--- src/rtl/fft_sink_framer.sv ---
// fft_sink_framer: turns a continuous sample stream into framed Avalon-ST
// packets for the FFT core sink. The transform length and direction are
// chosen per frame, the core may apply backpressure, and frames may run
// back to back with no gap cycle between eop and the next sop.
module fft_sink_framer #(
    parameter int DATA_W    = 14,
    parameter int MAX_LOG2  = 10,
    parameter int MIN_LOG2  = 3,
    parameter int REAL_ONLY = 1
) (
    input  logic                clk,
    input  logic                rst,
    input  logic                enable,
    input  logic [MAX_LOG2:0]   pts_cfg,
    input  logic                inverse_cfg,
    input  logic [DATA_W-1:0]   in_real,
    input  logic [DATA_W-1:0]   in_imag,
    input  logic                in_valid,
    output logic                in_ready,
    input  logic                sink_ready,
    output logic                sink_valid,
    output logic                sink_sop,
    output logic                sink_eop,
    output logic [1:0]          sink_error,
    output logic [DATA_W-1:0]   outreal,
    output logic [DATA_W-1:0]   outimag,
    output logic                inverse,
    output logic [MAX_LOG2:0]   fft_pts,
    output logic                busy,
    output logic                cfg_err,
    output logic [15:0]         frame_cnt
);

    localparam int PTS_W = MAX_LOG2 + 1;
    localparam int IDX_W = MAX_LOG2;
    localparam logic [PTS_W-1:0] MAX_PTS = PTS_W'(1) << MAX_LOG2;
    localparam logic [PTS_W-1:0] MIN_PTS = PTS_W'(1) << MIN_LOG2;

    typedef enum logic {
        IDLE = 1'b0,
        RUN  = 1'b1
    } state_t;

    state_t           state;
    logic [IDX_W-1:0] idx;
    logic             cfg_ok;
    logic             is_last;
    logic             accept;
    logic [PTS_W-1:0] last_idx;

    // A single set bit within the port width is already at most 2^MAX_LOG2,
    // so only the lower bound needs an explicit comparison.
    always_comb begin
        cfg_ok   = (pts_cfg != '0)
                   && ((pts_cfg & (pts_cfg - PTS_W'(1))) == '0)
                   && (pts_cfg >= MIN_PTS);
        last_idx = fft_pts - PTS_W'(1);
        is_last  = ({1'b0, idx} == last_idx);
    end

    // The output register is a one-stage pipeline: a new sample may enter
    // whenever the register is empty or is being drained this cycle.
    assign in_ready   = (state == RUN) && (!sink_valid || sink_ready);
    assign accept     = in_valid && in_ready;
    assign busy       = (state == RUN);
    assign sink_error = {1'b0, cfg_err};

    // Framing state machine together with the registered sink-side word.
    always_ff @(posedge clk) begin
        if (rst) begin
            state      <= IDLE;
            idx        <= '0;
            sink_valid <= 1'b0;
            sink_sop   <= 1'b0;
            sink_eop   <= 1'b0;
            outreal    <= '0;
            outimag    <= '0;
            inverse    <= 1'b0;
            fft_pts    <= MAX_PTS;
            cfg_err    <= 1'b0;
            frame_cnt  <= '0;
        end else begin
            if (accept) begin
                outreal    <= in_real;
                outimag    <= (REAL_ONLY != 0) ? '0 : in_imag;
                sink_valid <= 1'b1;
                sink_sop   <= (idx == '0);
                sink_eop   <= is_last;
            end else if (sink_valid && sink_ready) begin
                sink_valid <= 1'b0;
            end

            case (state)
                IDLE: begin
                    if (enable) begin
                        if (cfg_ok) begin
                            fft_pts <= pts_cfg;
                            inverse <= inverse_cfg;
                            idx     <= '0;
                            state   <= RUN;
                        end else begin
                            cfg_err <= 1'b1;
                        end
                    end
                end
                RUN: begin
                    if (accept) begin
                        if (is_last) begin
                            idx       <= '0;
                            frame_cnt <= frame_cnt + 16'd1;
                            if (enable && cfg_ok) begin
                                fft_pts <= pts_cfg;
                                inverse <= inverse_cfg;
                            end else begin
                                state <= IDLE;
                                if (enable) begin
                                    cfg_err <= 1'b1;
                                end
                            end
                        end else begin
                            idx <= idx + IDX_W'(1);
                        end
                    end
                end
                default: state <= IDLE;
            endcase
        end
    end

endmodule

--- config.mk ---
export PLATFORM = ihp-sg13g2
export DESIGN_NAME = fft_sink_framer
export DESIGN_NICKNAME = d
export VERILOG_FILES = /design/src/rtl/fft_sink_framer.sv
export SDC_FILE = /design/constraint.sdc
export NUM_CORES = 1
export LEC_CHECK = 0
export BUFFER_PORTS_ARGS = -buffer_cell sg13g2_buf_2
export CORE_ASPECT_RATIO = 1.75
export CORE_MARGIN = 20
export CORE_UTILIZATION = 58
export CTS_BUF_LIST = sg13g2_buf_4 sg13g2_buf_8
export DETAILED_ROUTE_END_ITERATION = 8
export PLACE_DENSITY_LB_ADDON = 0.05
export SETUP_SLACK_MARGIN = 0.05
export SLEW_MARGIN = 10
export SYNTH_ARGS = -nofsm -noshare
export SYNTH_HDL_FRONTEND = slang
export SYNTH_SLANG_ARGS = --single-unit
--- constraint.sdc ---
create_clock -name clk -period 4.6 [get_ports clk]
set_input_delay 0.92 -clock clk [delete_from_list [all_inputs] [get_ports clk]]
set_output_delay 0.92 -clock clk [all_outputs]
set_load 0.05 [all_outputs]
==> results of run 1 <==
==> area by class of cell <==
cell class	count	share of cell area, %
tie	72	7.043
inverter	16	1.174
sequential	57	37.64
clock inverter	7	0.5136
clock buffer	17	5.282
timing repair buffer	102	11.91
multi-input combinational	277	36.44
==> through the flow <==
stage	total power, mW	worst slack (ps)
final	1.132	2097
after global routing	1.163	1922
after CTS	1.136	2083
after detailed placement	0.7208	1960
after global placement	0.7201	2021
after floorplan	0.7097	2176
==> worst max path at each step <==
stage / endpoint / slack [ps]
finish: frame_cnt[8] / 2100
global route: frame_cnt[8] / 1920
CTS: frame_cnt[8] / 2080
detailed placement: idx[5] / 1960
global placement: idx[8] / 2020
floorplan: idx[7] / 2180
==> synthesized netlist by cell type (all sizes together), types with 8 or more instances <==
cell / count / area, um^2
dfrbpq: 57 / 2792
nor4: 17 / 185.1
nor3: 14 / 127.0
inv: 16 / 87.09
o21ai: 23 / 208.7
xor2: 8 / 116.1
nand4: 10 / 108.9
a21oi: 42 / 386.5
nand2: 42 / 304.8
xnor2: 13 / 188.7
nor2: 27 / 196.0
nand3: 18 / 163.3
buf: 35 / 304.8
nor2b: 12 / 108.9
==> metal layers <==
metal | routed length, um | up-vias
Metal4 | 555 | 2
Metal5 | 10 | -
Metal2 | 7669 | 1401
Metal1 | - | 1620
Metal3 | 4489 | 113
==> registers in the layout, summed over array words and instances, names as in the netlist, 10 cells and up <==
signal and cells:
frame_cnt 16, idx 10, outreal 14, fft_pts 11
==> kinds of logic (layout without fill, tap and decap cells) <==
family | Yosys count | count (layout)
DFF | 57 | 57
muxes | 1 | 1
AOI/OAI and AO/OA | 78 | 78
other | 2 | 72
buffers and inverters | 51 | 142
xor gates and xnor gates | 21 | 21
and+or+nand+nor | 177 | 177
==> report_power, final <==
part	switching [mW]	internal [mW]
combinational	0.0342	0.0119
sequential	0.000412	0.670
clock	0.150	0.266
total	0.184	0.948
==> critical path, delay by kind of cell (launching register included) <==
kind            cells  cell delay [ps]
compound gates      3              700
buf+inv             1              220
flops               1              240
simple gates        5             1220
==> results.yml, run 1 <==
layout:
  num_antenna_cells: 0
  final_cell_mix: "79 x buf_2, 57 x dfrbpq_1, 57 x tiehi"
  num-fill-cells: 452
  instances_no_fill: 548
  regArea_mm2: 0.002792
  layout_commonest_cell: "buf_2"
  utilization_pct: 76.12
  fin_area_mm2: 0.007419
  final_layout_size_suffix_gt1_share_pct: 17.88
  num-nets-final: 588
  area_growth_pct: 25.70
  multiInputGateArea_mm2: 0.002703
synthesis:
  ys_types: 32
  synth_mux_area_share_pct: 0.3074
  synth-simple-area-share_pct: 27.39
  yosys_warnings: 1
  synth_top_flop_cell: "dfrbpq_1"
  synth_compound_area_share_pct: 12.94
  syn_inst: 387
  synth_comb_area_leader: "simple AND/OR/NAND/NOR gates"
  yosysSeqAreaShare_pct: 47.31
  mappedNetlistArea_mm2: 0.005902
  ys_ff_latch: 57
  avgSynthCellArea_um2: 15.25
  yosys.area_share.xor_xnor_pct: 5.165
place:
  place_area_mm2: 0.006989
  port_buffers: 79
  post-dp-hpwl_um: 10070
  gp_congestion: 0.5312
  dp_cells: 524
drt:
  first_pass_iters: 5
  ant_nets: 0
  first_iter_violations: 221
  num_vias: 3136
  totalWireLength_um: 12720
  wire_per_inst_um: 23.22
  drcViolationCount: 0
  viasPerCell: 5.723
clocking:
  cts_resized: 0
  cts_max_level: 4
  path_clk_slew_ps: 30
  cts_buffer_depth: 2
  clockRootBuffer: "buf_4"
  cts_tree: "built"
  cts_setup_buffers: 0
  cts_buffers: 17
  clk_latency_ps: 330
  clock_sinks: 57
  cts_hold_buf: 0
timing:
  hold_slack_ps: 296.1
  drv_fanout: 1
  worst_slew_pin_slew_ps: 562.2
  min_period_ps: 2503
  rsz0062_at_grt: "false"
  slew_viol_final: 0
  fin_crit_sh_pct: 54.41
  max-slew-margin-rel_pct: 77.58
  tns_ps: 0
  skew_ps: 3.729
  setup_viol: 0
  clock.fmax_mhz: 399.6
  hold_viol_final: 0
grt:
  top_usage_layer: "Metal2"
  grt_remaining_overflow: 0
  grt_pass1_vias: 2999
  grt_pass1_wl_um: 20350
  grt_use_metal3_pct: 11.20
  antenna_found_initial: 0
  use_metal4_pct: 0.09379
  grt_util_all_layers_pct: 9.143
  grt_max_degree: 17
  grt_util_metal2_pct: 27.41
flow_run:
  max_cap_viol_count: 0
die:
  design.core.area_mm2: 0.009747
  die_y_um: 173.5
  well_tap_count: 0
  die-area_mm2: 0.02016
  initial_core_util_pct: 60.55
  die_w_um: 116.3
  io_pins: 109
  rows: 34
power_and_ir_drop:
  p_per_area_mw_per_mm2: 152.6
  p_leak_nw: 182.4
  vdd_drop_max_mv: 2.053
critical_path:
  cp_cell_sequence: "or4_1, or3_1, or4_1, a21o_1, a221oi_1, nand4_1, buf_1, or3_2, a21oi_1"
  crit_type: "reg2reg"
  r2r_setup_slack_ps: 2100
  r2r_end: "frame_cnt[8]"
  crit_path_start_kind: "register"
  reg2regPathDepth: 9
  cp_slowest_cell: "a221oi_1"
  end_kind: "register"
  critical_path_arrival_ps: 2700
  crit_path_frequent_cell: "or4_1"
  critPathMaxFanout: 8
  critPathRequiredTime_ps: 4800
  timing.rr.start: "fft_pts[0]"
  timing.critical_path.from: "fft_pts[0]"
  slowest_delay_ps: 490
outcome:
  outcome: "finished with violations"
  violations: "fanout limit"
worst_hold_path:
  hp-start: "outreal[10]"
  holdPathEnd: "outreal[10]"
  hold_path.class: "reg2reg"
  holdPathStages: 2
(Power assumes the default switching activity.)
==> run 2, diff against run 1 <==
CORE_UTILIZATION = 54   (was 58)
clock period = 2.39 ns   (was 4.6 ns; I/O delays follow)
==> run 2 against run 1 <==
Non-clock buffer count increased by 7. Die area rose by 5.3%. Sequential power rose by 93%. Maximum frequency grew 17%. The run still ends with fanout limit unresolved. Critical path depth grew 1. Clock power is 91% higher. Sequential cell count unchanged.
==> results.yml, run 2 (synthesis results as in run 1) <==
timing:
  clock.fmax_mhz: 468.2
  fin_crit_sh_pct: 89.37
  hold_slack_ps: 297.7
  rsz0062_at_grt: "false"
  skew_ps: 2.789
  slew_viol_final: 0
  max-slew-margin-rel_pct: 85.83
  drv_fanout: 1
  tns_ps: 0
  worst_slew_pin_slew_ps: 355.4
  hold_viol_final: 0
  min_period_ps: 2136
  setup_viol: 0
clocking:
  path_clk_slew_ps: 30
  cts_hold_buf: 0
  cts_buffers: 17
  clock_sinks: 57
  cts_setup_buffers: 0
  clockRootBuffer: "buf_4"
  cts_buffer_depth: 2
  cts_max_level: 4
  cts_resized: 0
  cts_tree: "built"
  clk_latency_ps: 330
critical_path:
  cp.buffers_inverters: 2
  crit_type: "reg2reg"
  cp_cell_sequence: "or4_1, or3_1, or4_1, a21o_1, a221oi_1, buf_1, a21o_1, a21o_1, buf_1, nor2_1"
  critPathMaxFanout: 8
  crit_path_frequent_cell: "a21o_1"
  crit_path_start_kind: "register"
  critical_path_arrival_ps: 2340
  end_kind: "register"
  cp_slowest_cell: "or4_1"
  critPathRequiredTime_ps: 2600
  crit_family: "simple AND/OR/NAND/NOR gates"
  slowest_delay_ps: 240
drt:
  first_pass_iters: 4
  first_iter_violations: 166
  drcViolationCount: 0
  metal2_length_um: 7687
  routed-wl-metal3_um: 4496
  num_vias: 3052
  totalWireLength_um: 12580
  wl_metal4_um: 393
  viasPerCell: 5.499
  ant_nets: 0
  highest_layer: "Metal4"
  wire_per_inst_um: 22.66
die:
  die-area_mm2: 0.02122
  well_tap_count: 0
  rows: 35
  io_pins: 109
  die_w_um: 119.0
  initial_core_util_pct: 56.67
  die_y_um: 178.3
  design.core.area_mm2: 0.01041
power_and_ir_drop:
  vdd_drop_max_mv: 2.236
  p_leak_nw: 215.6
  p_per_area_mw_per_mm2: 290.9
place:
  port_buffers: 79
  gp_congestion: 0.5314
  post-dp-hpwl_um: 10150
  dp_cells: 531
layout:
  instances_no_fill: 555
  utilization_pct: 71.72
  layout_commonest_cell: "buf_2"
  num_antenna_cells: 0
  num-nets-final: 595
  largest_reg_flops: 16
  reg_top3: "frame_cnt (16), outreal (14), fft_pts (11)"
  area_growth_pct: 26.56
  regMostFlops: "frame_cnt"
  final_layout_size_suffix_gt1_share_pct: 17.66
  final_cell_mix: "79 x buf_2, 57 x dfrbpq_1, 57 x tiehi"
grt:
  grt_remaining_overflow: 0
  grt_max_degree: 17
  grt_util_all_layers_pct: 8.664
  grt_pass1_wl_um: 19790
  antenna_found_initial: 0
  grt_pass1_vias: 3011
worst_hold_path:
  hold_path.class: "reg2reg"
flow_run:
  max_cap_viol_count: 0
outcome:
  outcome: "finished with violations"
  violations: "fanout limit"
run 2: changes by cell type in the layout (fill, tap and decap cells not counted):
cell   previous run  this run
buf_1            23        30
run 2: worst paths after layout:
check | startpoint | end | slack [ps] | cells past startpoint
worst max-delay path | fft_pts[0] | idx[7] | 250 | 10
worst min-delay path | outreal[4] | outreal[4] | 300 | 2
worst max register to register | fft_pts[0] | idx[7] | 250 | 10
worst min register to register | outreal[4] | outreal[4] | 300 | 2
run 2: where the power goes:
part,internal [mW],switching (mW)
sequential,1.29,0.000862
clock,0.511,0.283
combinational,0.0231,0.0649
total,1.82,0.349
run 2: tightest hold or removal path: cells and delay by family, from the launching register on:
kind               cells  cell delay, ps
AOI/OAI and AO/OA      1              50
DFF                    1             180
and+or+nand+nor        1              30
run 2: routing by layer:
layer	GRT usage, %	vias up
Metal4	0.09112	0
Metal5	0	-
Metal1	-	1643
Metal2	25.74	1338
Metal3	10.86	71
run 2: metrics by stage:
| step | instance area (um^2) | setup WS, ps | total power [mW] |
|---|---|---|---|
| 2_1_floorplan | 6410 | 370.1 | 1.366 |
| 5_1_grt | 7470 | 103.3 | 2.246 |
| 6_report | 7470 | 254.1 | 2.173 |
| 3_5_place_dp | 7040 | 244.1 | 1.387 |
| 4_1_cts | 7470 | 229.5 | 2.190 |
| 3_3_place_gp | 7040 | 258.6 | 1.386 |
run 2: layout make-up:
class                           instances  area (um^2)
Inverter                               16        87.09
Multi-Input combinational cell        277         2703
Clock buffer                           17        391.9
Sequential cell                        57         2792
Tie cell                               72        522.5
Timing Repair Buffer                  109        934.4
Clock inverter                          7        38.10
Fill cell                             542         2945
==> run 3, diff against run 2 <==
CORE_MARGIN = 30   (was 20)
CORE_UTILIZATION = 49   (was 54)
clock period = 2.2 ns   (was 2.39 ns; I/O delays follow)
==> run 3 against run 2 <==
The run still ends with fanout limit unresolved. Die area is 38% higher. First-iteration DRC count is 14% higher. Non-clock buffer count is 2 higher. Total power is 9.0% higher. Sequential power is 9% higher. Sequential cell count stayed put. Via count is 1.4% lower. Final cell count is 0.36% higher. Register-to-register slack worse by 60 ps. Critical path type unchanged. Largest cell class unchanged.
==> results.yml, run 3 (synthesis results as in run 1) <==
outcome:
  outcome: "finished with violations"
  violations: "fanout limit"
grt:
  antenna_found_initial: 0
  grt_max_degree: 17
  grt_pass1_wl_um: 20390
  grt_pass1_vias: 3051
  grt_util_all_layers_pct: 6.429
  grt_remaining_overflow: 0
layout:
  fin_area_mm2: 0.007504
  final_cell_mix: "81 x buf_2, 57 x dfrbpq_1, 57 x tiehi"
  num_antenna_cells: 0
  instances_no_fill: 557
  largest_reg_flops: 16
  num-nets-final: 597
  num-fill-cells: 665
  layout_commonest_cell: "buf_2"
  regArea_mm2: 0.002792
  area_growth_pct: 27.14
  multiInputGateArea_mm2: 0.002703
  final_layout_size_suffix_gt1_share_pct: 18.13
  reg_top3: "frame_cnt (16), outreal (14), fft_pts (11)"
  regMostFlops: "frame_cnt"
die:
  design.core.area_mm2: 0.01186
  initial_core_util_pct: 49.77
  die-area_mm2: 0.02933
  die_y_um: 205.2
  die_w_um: 143.0
  io_pins: 109
  well_tap_count: 0
  rows: 38
drt:
  ant_nets: 0
  num_vias: 3008
  drcViolationCount: 0
  viasPerCell: 5.400
  wire_per_inst_um: 24.00
  totalWireLength_um: 13370
  first_iter_violations: 190
  first_pass_iters: 4
timing:
  slew_viol_final: 0
  rsz0062_at_grt: "false"
  max-slew-margin-rel_pct: 87.49
  hold_slack_ps: 297.6
  drv_fanout: 1
  min_period_ps: 2001
  clock.fmax_mhz: 499.8
  tns_ps: 0
  worst_slew_pin_slew_ps: 313.6
  fin_crit_sh_pct: 90.95
  hold_viol_final: 0
  setup_viol: 0
  skew_ps: 6.398
critical_path:
  cp_cell_sequence: "or4_1, or3_1, or4_1, a21o_1, a221oi_1, buf_2, a21o_1, buf_2, nand3_1, a21oi_1"
  critPathMaxFanout: 8
  slowest_delay_ps: 220
  critPathRequiredTime_ps: 2300
  crit_path_start_kind: "register"
  cp_slowest_cell: "dfrbpq_1"
  critical_path_arrival_ps: 2100
  reg2regPathDepth: 10
  crit_type: "reg2reg"
  end_kind: "register"
clocking:
  clockRootBuffer: "buf_8"
  clk_latency_ps: 230
  cts_max_level: 4
  cts_buffer_depth: 2
  cts_buffers: 17
  cts_tree: "built"
  cts_setup_buffers: 0
  cts_hold_buf: 0
  path_clk_slew_ps: 30
  clock_sinks: 57
power_and_ir_drop:
  vdd_drop_max_mv: 3.093
  p_per_area_mw_per_mm2: 315.6
  p_leak_nw: 298.5
place:
  port_buffers: 79
  post-dp-hpwl_um: 11110
  gp_congestion: 0.5450
  place_area_mm2: 0.007063
  dp_cells: 533
worst_hold_path:
  hold_path.class: "reg2reg"
  holdPathStages: 2
flow_run:
  max_cap_viol_count: 0
## run 3: cell types whose count changed in the layout (fill, tap and decap cells not counted)
cell   previous run  this run
buf_1            30        29
buf_2            79        81
buf_8            16        17
## run 3: worst max-delay path: cells and delay by family (launching register included)
family,cells,cell delay (ps)
AO/OA/AOI/OAI,4,600
buffers and inverters,2,320
flip-flops,1,220
AND/OR/NAND/NOR,4,720
## run 3: repair_timing
item                                    4_1_cts  5_1_grt
endpoints found under the setup margin        0       16
gates resized for setup                       0        1
hold endpoints to repair                      0        0
## run 3: per-stage QoR
step	total power [mW]	setup WS [ps]	util (%)
2_1_floorplan	1.484	180.1	-
3_3_place_gp	1.507	105.2	59.56
3_5_place_dp	1.508	100.4	59.56
4_1_cts	2.382	131.4	63.27
5_1_grt	2.440	51.34	63.28
6_report	2.369	199.1	63.28
## run 3: path summary, 6_finish.rpt
check | start | to | slack [ps]
setup / recovery | fft_pts[3] | fft_pts[7] | 200
hold / removal | outreal[2] | outreal[2] | 300
setup reg to reg | fft_pts[3] | fft_pts[7] | 200
hold reg to reg | outreal[2] | outreal[2] | 300
## run 3: cell type report
| cell class | instances | share of cell area [%] |
|---|---|---|
| Multi-Input combinational cell | 277 | 36.03 |
| Timing Repair Buffer | 111 | 12.79 |
| Clock inverter | 7 | 0.5077 |
| Sequential cell | 57 | 37.21 |
| Clock buffer | 17 | 5.343 |
| Tie cell | 72 | 6.963 |
| Inverter | 16 | 1.161 |
## run 3: power by group
part | switching (mW) | internal (mW)
logic | 0.0705 | 0.0253
registers | 0.000928 | 1.40
clock network | 0.300 | 0.569
## run 3: metal layers
metal	wire length (um)	share of wire (%)	GRT usage, %	up-vias
Metal2	7696	58	17.46	1305
Metal5	0	0	0	-
Metal4	409	3.1	0.1388	0
Metal1	-	-	-	1643
Metal3	5265	39	8.990	60
